--- config.mk ---
export PLATFORM = ihp-sg13g2
export DESIGN_NAME = instr_fetch_unit
export DESIGN_NICKNAME = d
export VERILOG_FILES = /design/src/rtl/cpu_fetch_pkg.sv /design/src/rtl/instr_fetch_unit_fifo.sv /design/src/rtl/instr_fetch_unit.sv
export SDC_FILE = /design/constraint.sdc
export NUM_CORES = 1
export LEC_CHECK = 0
export BUFFER_PORTS_ARGS = -buffer_cell sg13g2_buf_2
export CELL_PAD_IN_SITES_DETAIL_PLACEMENT = 1
export CELL_PAD_IN_SITES_GLOBAL_PLACEMENT = 2
export CORE_ASPECT_RATIO = 1.5
export CORE_MARGIN = 24
export CORE_UTILIZATION = 35
export CTS_BUF_LIST = sg13g2_buf_8
export DETAILED_ROUTE_END_ITERATION = 10
export PLACE_DENSITY_LB_ADDON = 0.1
export REMOVE_ABC_BUFFERS = 1
export SLEW_MARGIN = 20
export SYNTH_ARGS = -nofsm -noshare
export SYNTH_HDL_FRONTEND = slang
export SYNTH_SLANG_ARGS = --single-unit
export TNS_END_PERCENT = 1
--- constraint.sdc ---
create_clock -name clock -period 2.4 [get_ports clock]
set_clock_uncertainty 0.15 [all_clocks]
set_input_delay 0.48 -clock clock [delete_from_list [all_inputs] [get_ports clock]]
set_output_delay 0.48 -clock clock [all_outputs]
set_load 0.05 [all_outputs]
--- src/rtl/cpu_fetch_pkg.sv ---
// Shared types and constants for the instruction fetch stage.
package cpu_fetch_pkg;

    typedef enum logic [1:0] {
        REQ    = 2'd0,
        WAIT   = 2'd1,
        DROP   = 2'd2,
        HALTED = 2'd3
    } fetch_state_e;

    typedef struct packed {
        logic [31:0] pc;
        logic [31:0] instr;
    } fetch_entry_t;

    localparam int OPCODE_MSB = 31;
    localparam int OPCODE_LSB = 26;

    localparam logic [OPCODE_MSB-OPCODE_LSB:0] HALT_OPCODE_DEFAULT = 6'h3F;

endpackage

--- src/rtl/instr_fetch_unit_fifo.sv ---
// Small registered FIFO of {pc, instr} entries feeding decode.
module fetch_fifo
    import cpu_fetch_pkg::*;
#(
    parameter  int DEPTH = 2,
    localparam int PTR_W = $clog2(DEPTH),
    localparam int CNT_W = $clog2(DEPTH + 1)
) (
    input  logic             clock,
    input  logic             reset,
    input  logic             clear,
    input  logic             push,
    input  fetch_entry_t     push_data,
    input  logic             pop,
    output fetch_entry_t     head,
    output logic             full,
    output logic             empty,
    output logic [CNT_W-1:0] count
);

    fetch_entry_t     mem [DEPTH];
    logic [PTR_W-1:0] wr_ptr_q, wr_ptr_d;
    logic [PTR_W-1:0] rd_ptr_q, rd_ptr_d;
    logic [CNT_W-1:0] count_q, count_d;
    logic             do_push;
    logic             do_pop;

    assign full    = (count_q == CNT_W'(DEPTH));
    assign empty   = (count_q == '0);
    assign count   = count_q;
    assign head    = empty ? '0 : mem[rd_ptr_q];
    assign do_pop  = pop && !empty;
    assign do_push = push && (!full || do_pop);

    // Pointers wrap naturally because DEPTH is a power of two.
    always_comb begin
        wr_ptr_d = wr_ptr_q;
        rd_ptr_d = rd_ptr_q;
        count_d  = count_q;
        if (clear) begin
            wr_ptr_d = '0;
            rd_ptr_d = '0;
            count_d  = '0;
        end else begin
            if (do_push) begin
                wr_ptr_d = wr_ptr_q + PTR_W'(1);
            end
            if (do_pop) begin
                rd_ptr_d = rd_ptr_q + PTR_W'(1);
            end
            if (do_push && !do_pop) begin
                count_d = count_q + CNT_W'(1);
            end else if (do_pop && !do_push) begin
                count_d = count_q - CNT_W'(1);
            end
        end
    end

    always_ff @(posedge clock) begin
        if (reset) begin
            wr_ptr_q <= '0;
            rd_ptr_q <= '0;
            count_q  <= '0;
        end else begin
            wr_ptr_q <= wr_ptr_d;
            rd_ptr_q <= rd_ptr_d;
            count_q  <= count_d;
        end
    end

    always_ff @(posedge clock) begin
        if (do_push && !clear) begin
            mem[wr_ptr_q] <= push_data;
        end
    end

endmodule

--- src/rtl/instr_fetch_unit.sv ---
// Fetch stage: one outstanding imem read at a time, results buffered toward decode.
module instr_fetch_unit
    import cpu_fetch_pkg::*;
#(
    parameter  int                             FIFO_DEPTH  = 2,
    parameter  logic [OPCODE_MSB-OPCODE_LSB:0] HALT_OPCODE = HALT_OPCODE_DEFAULT,
    localparam int                             CNT_W       = $clog2(FIFO_DEPTH + 1)
) (
    input  logic        clock,
    input  logic        reset,
    input  logic [31:0] pc_value,
    output logic        fetch_stall,
    input  logic        flush,
    output logic        imem_req,
    output logic [31:0] imem_addr,
    input  logic        imem_gnt,
    input  logic        imem_rvalid,
    input  logic [31:0] imem_rdata,
    output logic        if_valid,
    input  logic        if_ready,
    output logic [31:0] if_instr,
    output logic [31:0] if_pc,
    output logic        halt_seen
);

    fetch_state_e     state_q, state_d;
    logic [31:0]      pending_pc_q, pending_pc_d;
    logic             halt_seen_q, halt_seen_d;
    logic             fifo_push;
    logic             fifo_pop;
    logic             fifo_full;
    logic             fifo_empty;
    logic [CNT_W-1:0] fifo_count;
    fetch_entry_t     fifo_in;
    fetch_entry_t     fifo_head;
    logic             req_accepted;

    // Request is suppressed during reset so nothing leaks out before state is known.
    assign imem_req     = (state_q == REQ) && !fifo_full && !reset;
    assign imem_addr    = pc_value;
    assign req_accepted = imem_req && imem_gnt;
    assign fetch_stall  = !req_accepted;

    assign if_valid  = (fifo_count != '0);
    assign fifo_pop  = if_ready && !fifo_empty;
    assign if_instr  = fifo_head.instr;
    assign if_pc     = fifo_head.pc;
    assign halt_seen = halt_seen_q;

    assign fifo_in.pc    = pending_pc_q;
    assign fifo_in.instr = imem_rdata;

    always_comb begin
        state_d      = state_q;
        pending_pc_d = pending_pc_q;
        halt_seen_d  = halt_seen_q;
        fifo_push    = 1'b0;
        unique case (state_q)
            REQ: begin
                if (req_accepted) begin
                    pending_pc_d = pc_value;
                    state_d      = WAIT;
                end
            end
            WAIT: begin
                if (imem_rvalid) begin
                    fifo_push = 1'b1;
                    if (imem_rdata[OPCODE_MSB:OPCODE_LSB] == HALT_OPCODE) begin
                        state_d     = HALTED;
                        halt_seen_d = 1'b1;
                    end else begin
                        state_d = REQ;
                    end
                end
            end
            DROP: begin
                if (imem_rvalid) begin
                    state_d = REQ;
                end
            end
            HALTED: begin
                state_d = HALTED;
            end
            default: begin
                state_d = REQ;
            end
        endcase

        // A response still owed by memory must be swallowed after a redirect.
        if (flush) begin
            fifo_push   = 1'b0;
            halt_seen_d = 1'b0;
            if ((state_q == WAIT && !imem_rvalid) ||
                (state_q == REQ && req_accepted) ||
                (state_q == DROP)) begin
                state_d = DROP;
            end else begin
                state_d = REQ;
            end
        end
    end

    always_ff @(posedge clock) begin
        if (reset) begin
            state_q      <= REQ;
            pending_pc_q <= '0;
            halt_seen_q  <= 1'b0;
        end else begin
            state_q      <= state_d;
            pending_pc_q <= pending_pc_d;
            halt_seen_q  <= halt_seen_d;
        end
    end

    fetch_fifo #(
        .DEPTH (FIFO_DEPTH)
    ) u_fifo (
        .clock     (clock),
        .reset     (reset),
        .clear     (flush),
        .push      (fifo_push),
        .push_data (fifo_in),
        .pop       (fifo_pop),
        .head      (fifo_head),
        .full      (fifo_full),
        .empty     (fifo_empty),
        .count     (fifo_count)
    );

endmodule
==> results of run 1 <==
-- tightest hold or removal path: cells and delay by family, from the launching register on --
| family | cells | cell delay (ns) |
|---|---|---|
| DFF | 1 | 0.18 |
| AOI/OAI and AO/OA | 1 | 0.05 |
| and+or+nand+nor | 1 | 0.03 |
-- kinds of logic (layout without fill, tap and decap cells) --
group                  Yosys count  count (layout)  share of synthesized area [%]
other                            1             168                         0.0498
multiplexers                   161             161                           20.1
AND/OR/NAND/NOR                190             190                           11.2
flip-flops                     168             168                           56.5
buffers and inverters           86             307                           7.17
XOR/XNOR                         3               3                          0.299
AO/OA/AOI/OAI                   74              74                           4.71
-- sequential cells by signal, summed over array words and instances, names as in the netlist, named ones only --
name / count
halt_seen: 1
u_fifo.mem: 128
u_fifo.count: 2
pending_pc_q: 32
u_fifo.wr_ptr_q: 1
state_q: 2
u_fifo.rd_ptr_q: 1
-- stage by stage --
stage / utilization [%] / cell area (um^2) / hold WS [ns] / power [W]
after floorplan: - / 14800 / 0.150 / 0.00442
after CTS: 44.3 / 18100 / 0.144 / 0.00699
after detailed placement: 41.4 / 16900 / 0.136 / 0.00461
after global routing: 44.3 / 18100 / 0.159 / 0.00717
final: 44.3 / 18100 / 0.134 / 0.00693
after global placement: 41.4 / 16900 / 0.139 / 0.00459
-- cells in the final DEF, fill, tap and decap left out, drive strengths merged, types with 3 or more instances in the layout --
| cell type | count |
|---|---|
| xnor2 | 3 |
| inv | 14 |
| a21oi | 71 |
| nor2 | 8 |
| nand3b | 3 |
| nor2b | 33 |
| nand2 | 69 |
| nand2b | 68 |
| buf | 293 |
| mux2 | 161 |
| tiehi | 168 |
| dfrbpq | 168 |
| nor4 | 3 |
-- power by group through the flow --
stage | Combinational [W] | Sequential (W) | Clock, W
finish | 0.000413 | 0.00417 | 0.00235
global route | 0.000459 | 0.00418 | 0.00253
CTS | 0.000416 | 0.00417 | 0.00240
detailed placement | 0.000412 | 0.00420 | 0
global placement | 0.000401 | 0.00419 | 0
floorplan | 0.000250 | 0.00417 | 0
-- path summary, 6_finish.rpt --
| check | from | end | slack (ns) | cells past startpoint |
|---|---|---|---|---|
| worst max-delay path | u_fifo.count[1]$_SDFFE_PP0P_ | if_instr[8] | 0.22 | 6 |
| worst min-delay path | halt_seen$_SDFFE_PP0P_ | halt_seen$_SDFFE_PP0P_ | 0.13 | 2 |
| worst max register to register | state_q[0]$_SDFFE_PP0P_ | u_fifo.mem[0][22]$_DFFE_PP_ | 0.65 | 6 |
| worst min register to register | halt_seen$_SDFFE_PP0P_ | halt_seen$_SDFFE_PP0P_ | 0.13 | 2 |
-- layer usage --
layer,up-vias,wire [um],track usage (%)
Metal1,3020,-,-
Metal2,2439,17900,16.8
Metal3,6,13400,10.3
Metal4,0,43,0
Metal5,-,0,0
-- layout make-up --
type	count	area [um^2]	area share, %
Timing Repair Buffer	244	2160	11.9
Inverter	6	32.7	0.180
Clock buffer	49	1160	6.38
Sequential cell	168	8230	45.4
Tie cell	168	1220	6.73
Multi-Input combinational cell	428	5290	29.2
Clock inverter	8	43.5	0.240
==> flow_metrics.py, run 1 <==
metrics = {
    "power_and_ir_drop": {
        "swShare_pct": 16.3,
        "p_switching_w": 0.00113,
        "clock_power_share_pct": 33.9,
        "power_density_nw_per_um2": 382,
        "combPwrFrac_pct": 6.0,
        "ir_worst_vdd_v": 0.00621,
        "p_seq_share_pct": 60.1,
        "leakage_nw": 1430,
        "p_int_w": 0.00580,
    },
    "sta": {
        "rsz0062_at_grt": "false",
        "setup_ws_ns": 0.220,
        "hold_violations": 0,
        "max-slew-margin-rel_pct": 84.0,
        "post-route-period-util_pct": 90.8,
        "maxSlewViolCount": 0,
        "worst_slew_pin_slew_ns": 0.402,
        "drv_fanout": 1,
        "period_minus_slack_ns": 2.18,
        "finalSetupViolCount": 0,
        "setup_total_negative_slack_ns": 0,
        "clock.fmax_ghz": 0.459,
    },
    "critical_path": {
        "cp_slowest_stage_delay_ns": 0.34,
        "cp_num_buf_inv": 4,
        "start_kind": "flop",
        "path_max_fanout": 8,
        "critPathCaptureType": "output pin",
        "path_cells": "nor2_1 -> buf_8 -> buf_1 -> buf_2 -> a21oi_1 -> buf_2",
        "cp_top_family": "buffers and inverters",
        "crit_type": "reg2out",
        "critPathMostFrequentCell": "buf_2",
        "cp.required_ns": 1.77,
        "slowest_stage": "nor2_1",
        "cp.arrival_ns": 1.55,
    },
    "status": {
        "status": "complete, but fails checks",
        "violations": "max-fanout violations",
    },
    "logic_synthesis": {
        "synthFlopType": "dfrbpq_1",
        "synth.largest_area_cell": "dfrbpq_1",
        "synthCells": 683,
        "synth_cell_types": 30,
        "synth-seq-cells": 168,
        "ys_seq_area_share_pct": 56.5,
        "synthTopCellsByCount": "dfrbpq_1 (168), mux2_1 (156), a21oi_1 (70), nand2_1 (69), nand2b_1 (68)",
        "synth_top_area_share_pct": 56.5,
        "post_synth.cell_area_avg_um2": 21.3,
        "synth_area_um2": 14600,
        "synth_area_leaders": "dfrbpq_1 (56%), mux2_1 (19%), a21oi_1 (4.4%)",
        "ys_warn_count": 1,
        "yosysMostFrequentCell": "dfrbpq_1",
    },
    "layout": {
        "drive_gt1_share_pct": 21.9,
        "area_growth_pct": 24.4,
        "fillers": 2762,
        "num_antenna_cells": 0,
        "final_cells": 1071,
        "fin_nets": 1135,
    },
    "cts": {
        "cts.sinks": 168,
        "cts_resized": 0,
        "clock_path_buffers": 3,
        "ctsHoldBuffers": 0,
        "htree_num_levels": 5,
        "cts_buffers": 49,
        "root_buffer": "buf_8",
        "cts_setup_buffers": 0,
        "cts_tree": "built",
        "clock_latency_ns": 0.31,
        "clkTransAtPathRegs_ns": 0.03,
    },
    "min_path": {
        "hp-class": "reg2reg",
    },
    "floorplanning": {
        "std_cell_rows": 65,
        "core_area_um2": 40900,
        "dieArea_um2": 63900,
        "io-pin-count": 170,
        "taps": 0,
        "die_h_um": 298,
        "dieWidth_um": 215,
        "start_util_pct": 35.6,
    },
    "global_route": {
        "antenna_found_initial": 0,
        "grt_start_max_net_pins": 17,
        "grt_overflow": 0,
        "grt_pass1_wl_um": 47600,
        "first_global_vias": 6486,
        "grt_use_total_pct": 6.64,
    },
    "placement": {
        "post-place-ws_ns": 0.407,
        "hpwl_um": 25300,
        "numPortBuffers": 169,
        "gp_congestion": 0.558,
        "dp.cells": 1014,
    },
    "drt": {
        "vias_per_cell": 5.10,
        "routed_wl_um": 31300,
        "vias": 5465,
        "wl_per_cell_um": 29.3,
        "dr.pass1.iters": 4,
        "drc_errors": 0,
        "drtIter0Drc": 154,
        "drtAntennaViolNets": 0,
    },
    "job": {
        "drv_cap": 0,
    },
}
No activity file was read; power rests on OpenSTA's default activity.
==> inputs of run 2 (changes only) <==
--- a/config.mk
+++ b/config.mk
@@ -13,7 +13,9 @@
 export CORE_UTILIZATION = 35
 export CTS_BUF_LIST = sg13g2_buf_8
 export DETAILED_ROUTE_END_ITERATION = 10
+export MAX_ROUTING_LAYER = Metal4
 export PLACE_DENSITY_LB_ADDON = 0.1
+export RECOVER_POWER = 50
 export REMOVE_ABC_BUFFERS = 1
 export SLEW_MARGIN = 20
 export SYNTH_ARGS = -nofsm -noshare
==> flow_metrics.py, run 2 (synthesis results as in run 1) <==
metrics = {
    "layout": {
        "reg_top3": "u_fifo.mem: 128 flops, pending_pc_q: 32 flops",
        "postLayoutCellArea_um2": 18000,
        "final_cells": 1071,
        "area_growth_pct": 23.8,
        "fin_nets": 1135,
        "regMostFlops": "u_fifo.mem",
        "fillers": 2784,
        "mostFrequentLayoutCells": "dfrbpq_1 (168), tiehi (168), mux2_1 (156)",
        "finish.utilization_pct": 44.1,
        "num_antenna_cells": 0,
        "drive_gt1_share_pct": 18.2,
        "largest_reg_flops": 128,
    },
    "status": {
        "status": "complete, but fails checks",
        "violations": "max-fanout violations",
    },
    "critical_path": {
        "critPathMostFrequentCell": "buf_2",
        "start_kind": "flop",
        "path_cells": "nor2_1 -> buf_8 -> buf_1 -> buf_2 -> a21oi_1 -> buf_2",
        "cp_slowest_stage_delay_ns": 0.34,
        "critPathCaptureType": "output pin",
        "cp.required_ns": 1.77,
        "path_max_fanout": 8,
        "slowest_stage": "nor2_1",
        "crit_type": "reg2out",
        "cp.arrival_ns": 1.55,
    },
    "cts": {
        "cts_resized": 0,
        "htree_num_levels": 5,
        "cts_setup_buffers": 0,
        "clock_path_buffers": 3,
        "cts_buffers": 49,
        "root_buffer": "buf_8",
        "ctsHoldBuffers": 0,
        "clkTransAtPathRegs_ns": 0.03,
        "cts.sinks": 168,
        "cts_tree": "built",
        "clock_latency_ns": 0.31,
    },
    "global_route": {
        "antenna_found_initial": 0,
        "grt_overflow": 0,
        "grt_use_total_pct": 9.16,
        "grt_start_max_net_pins": 17,
        "first_global_vias": 6551,
        "grt_pass1_wl_um": 47700,
    },
    "drt": {
        "drtIter0Drc": 147,
        "vias_per_cell": 5.15,
        "dr_wl_metal3_um": 13400,
        "drtAntennaViolNets": 0,
        "metal4_length_um": 152,
        "top_layer_used": "Metal4",
        "wl_per_cell_um": 29.2,
        "drc_errors": 0,
        "routed_wl_um": 31300,
        "vias": 5511,
        "dr.pass1.iters": 4,
        "wl_metal2_um": 17700,
    },
    "sta": {
        "maxSlewViolCount": 0,
        "finalSetupViolCount": 0,
        "rsz0062_at_grt": "false",
        "clock.fmax_ghz": 0.458,
        "post-route-period-util_pct": 90.9,
        "period_minus_slack_ns": 2.18,
        "hold_violations": 0,
        "drv_fanout": 1,
        "max-slew-margin-rel_pct": 83.7,
        "worst_slew_pin_slew_ns": 0.408,
    },
    "placement": {
        "hpwl_um": 25300,
        "dp.cells": 1014,
        "gp_congestion": 0.695,
        "numPortBuffers": 169,
        "dpl_cell_area_um2": 16900,
    },
    "power_and_ir_drop": {
        "ir_worst_vdd_v": 0.00612,
        "power_density_nw_per_um2": 384,
        "power_w": 0.00692,
        "leakage_nw": 1440,
    },
    "floorplanning": {
        "dieArea_um2": 63900,
        "start_util_pct": 35.6,
        "die_h_um": 298,
        "core_area_um2": 40900,
        "taps": 0,
        "dieWidth_um": 215,
        "io-pin-count": 170,
        "std_cell_rows": 65,
    },
    "min_path": {
        "hp-class": "reg2reg",
    },
    "job": {
        "drv_cap": 0,
    },
}
[run 2: final cells by class]
| type | count | area (um^2) | share of cell area [%] |
|---|---|---|---|
| flip-flops and latches | 168 | 8230 | 45.6 |
| inverters | 6 | 32.7 | 0.181 |
| repair buffers | 244 | 2080 | 11.6 |
| clock inverters | 8 | 43.5 | 0.241 |
| clock buffers | 49 | 1160 | 6.41 |
| tie cells | 168 | 1220 | 6.76 |
| multi-input cells | 428 | 5270 | 29.2 |
[run 2: path summary, 6_finish.rpt]
kind	to	slack (ns)	cells past startpoint	startpoint
worst min register to register	halt_seen$_SDFFE_PP0P_	0.13	2	halt_seen$_SDFFE_PP0P_
worst min-delay path	halt_seen$_SDFFE_PP0P_	0.13	2	halt_seen$_SDFFE_PP0P_
worst max-delay path	if_pc[31]	0.22	6	u_fifo.count[1]$_SDFFE_PP0P_
worst max register to register	u_fifo.mem[0][22]$_DFFE_PP_	0.57	6	u_fifo.count[1]$_SDFFE_PP0P_
[run 2: power breakdown]
part	switching (W)	internal, W	total [W]
sequential	0.0000818	0.00408	0.00417
clock	0.000843	0.00150	0.00235
combinational	0.000204	0.000202	0.000405
[run 2: worst max-delay path: cells and delay by family (launching register included)]
kind            cells  cell delay (ns)
flops               1             0.22
simple gates        1             0.34
compound gates      1             0.05
buf+inv             4             0.62
[run 2: layer usage]
layer / global-route usage, % / vias to the layer above
Metal5: - / -
Metal3: 10.3 / 13
Metal2: 16.9 / 2481
Metal4: 0 / 0
Metal1: - / 3017
[run 2: stage by stage]
step / worst slack [ns] / hold slack [ns] / setup TNS, ns
final: 0.218 / 0.133 / 0
after global routing: 0.0189 / 0.158 / 0
after CTS: 0.123 / 0.144 / 0
after detailed placement: 0.407 / 0.136 / 0
after global placement: 0.464 / 0.139 / 0
after floorplan: -1.12 / 0.150 / -109.26
==> inputs of run 3 (changes only) <==
--- a/config.mk
+++ b/config.mk
@@ -13,6 +13,7 @@
 export CORE_UTILIZATION = 35
 export CTS_BUF_LIST = sg13g2_buf_8
 export DETAILED_ROUTE_END_ITERATION = 10
+export GPL_TIMING_DRIVEN = 0
 export MAX_ROUTING_LAYER = Metal4
 export PLACE_DENSITY_LB_ADDON = 0.1
 export RECOVER_POWER = 50
==> constraint.sdc (replaced) <==
create_clock -name clock -period 2.3 [get_ports clock]
set_clock_uncertainty 0.15 [all_clocks]
set_input_delay 0.46 -clock clock [delete_from_list [all_inputs] [get_ports clock]]
set_output_delay 0.46 -clock clock [all_outputs]
set_load 0.05 [all_outputs]
==> flow_metrics.py, run 3 (synthesis results as in run 1) <==
metrics = {
    "floorplanning": {
        "std_cell_rows": 65,
        "io-pin-count": 170,
        "core_area_um2": 40900,
        "dieArea_um2": 63900,
        "dieWidth_um": 215,
        "die_h_um": 298,
        "start_util_pct": 35.6,
        "taps": 0,
    },
    "layout": {
        "regArea_um2": 8230,
        "area_growth_pct": 23.3,
        "reg_top3": "u_fifo.mem: 128 flops, pending_pc_q: 32 flops",
        "num_antenna_cells": 0,
        "fin_nets": 1126,
        "finish.utilization_pct": 43.9,
        "largest_reg_flops": 128,
        "multi_input_area_um2": 5280,
        "drive_gt1_share_pct": 19.4,
        "fillers": 2772,
        "mostFrequentLayoutCells": "dfrbpq_1 (168), tiehi (168), mux2_1 (156)",
        "regMostFlops": "u_fifo.mem",
    },
    "power_and_ir_drop": {
        "power_w": 0.00722,
        "p_int_w": 0.00604,
        "swShare_pct": 16.3,
        "p_seq_share_pct": 60.1,
        "ir_worst_vdd_v": 0.00449,
        "power_density_nw_per_um2": 402,
        "clock_power_share_pct": 33.8,
        "combPwrFrac_pct": 6.0,
        "leakage_nw": 1440,
        "p_switching_w": 0.00118,
    },
    "global_route": {
        "antenna_found_initial": 0,
        "grt_pass1_wl_um": 49800,
        "grt_use_total_pct": 9.72,
        "grt_start_max_net_pins": 17,
        "first_global_vias": 6475,
        "grt_overflow": 0,
    },
    "drt": {
        "wl_per_cell_um": 31.4,
        "vias": 5582,
        "vias_per_cell": 5.26,
        "routed_wl_um": 33300,
        "drc_errors": 0,
        "dr.pass1.iters": 4,
        "drtIter0Drc": 182,
        "drtAntennaViolNets": 0,
    },
    "sta": {
        "worst_slew_pin_slew_ns": 0.331,
        "max-slew-margin-rel_pct": 86.8,
        "holdWs_ns": 0.152,
        "setup_ws_ns": 0.0792,
        "period_minus_slack_ns": 2.22,
        "clock.fmax_ghz": 0.450,
        "hold_violations": 0,
        "finalSetupViolCount": 0,
        "setup_total_negative_slack_ns": 0,
        "maxSlewViolCount": 0,
        "post-route-period-util_pct": 96.6,
        "rsz0062_at_grt": "true",
        "drv_fanout": 1,
    },
    "min_path": {
        "hp-class": "reg2reg",
    },
    "critical_path": {
        "cp.arrival_ns": 1.61,
        "path_max_fanout": 8,
        "slowest_stage": "nor4_2",
        "cp_slowest_stage_delay_ns": 0.17,
        "cp.required_ns": 1.69,
        "critPathCaptureType": "output pin",
        "crit_type": "in2out",
        "path_cells": "buf_2 -> buf_4 -> buf_2 -> nor4_2 -> nand2_2 -> buf_4 -> buf_2 -> buf_4",
        "cp_num_buf_inv": 6,
        "cp_top_family": "buffers and inverters",
        "start_kind": "input port",
    },
    "cts": {
        "htree_num_levels": 5,
        "cts_buffers": 49,
        "ctsHoldBuffers": 0,
        "cts.sinks": 168,
        "clock_latency_ns": 0.31,
        "clock_path_buffers": 3,
        "clkTransAtPathRegs_ns": 0.03,
        "root_buffer": "buf_8",
        "cts_tree": "built",
    },
    "placement": {
        "numPortBuffers": 169,
        "post-place-ws_ns": -0.852,
        "gp_congestion": 0.671,
        "hpwl_um": 26100,
    },
    "status": {
        "violations": "max-fanout violations",
        "status": "complete, but fails checks",
    },
    "job": {
        "drv_cap": 0,
    },
}
[run 3: tightest hold or removal path, stage by stage (launching register included)]
cell	delay (ns)
dfrbpq_1	0.18
a21oi_1	0.05
nor2_1	0.04
[run 3: stage by stage]
stage | instance area, um^2 | cells
after floorplan | 14800 | 770
after global placement | 16300 | 939
after detailed placement | 16800 | 1006
after CTS | 18000 | 1062
after global routing | 18000 | 1062
final | 18000 | 1062
[run 3: worst paths after layout]
| path | start | end | slack, ns | cells after the start |
|---|---|---|---|---|
| hold reg to reg | halt_seen$_SDFFE_PP0P_ | halt_seen$_SDFFE_PP0P_ | 0.15 | 2 |
| setup reg to reg | state_q[0]$_SDFFE_PP0P_ | u_fifo.mem[0][54]$_DFFE_PP_ | 0.23 | 7 |
| setup / recovery | reset | fetch_stall | 0.08 | 8 |
| hold / removal | halt_seen$_SDFFE_PP0P_ | halt_seen$_SDFFE_PP0P_ | 0.15 | 2 |
[run 3: power groups by stage]
stage / combinational (W) / sequential, W / clock [W]
after global placement: 0.000427 / 0.00436 / 0
final: 0.000435 / 0.00434 / 0.00245
after global routing: 0.000484 / 0.00436 / 0.00263
after CTS: 0.000443 / 0.00435 / 0.00249
after detailed placement: 0.000435 / 0.00438 / 0
after floorplan: 0.000260 / 0.00435 / 0
[run 3: final cells by class]
type	instances	area share (%)
Sequential cell	168	45.8
Multi-Input combinational cell	428	29.4
Timing Repair Buffer	235	11.1
Tie cell	168	6.79
Clock buffer	49	6.44
Clock inverter	8	0.242
Inverter	6	0.182
[run 3: repair_timing]
item / in CTS / in global routing
cloned: 0 / 0
setup endpoints to repair: 24 / 24
pin swaps: 1 / 0
resized for setup: 11 / 6
setup buffers: 1 / 0
[run 3: per-layer routing]
metal	track usage, %	wire length [um]	share of wire (%)	up-vias
Metal2	17.5	18500	56	2579
Metal4	0	39	0.12	0
Metal5	-	0	0	-
Metal3	11.3	14800	44	14
Metal1	-	-	-	2989
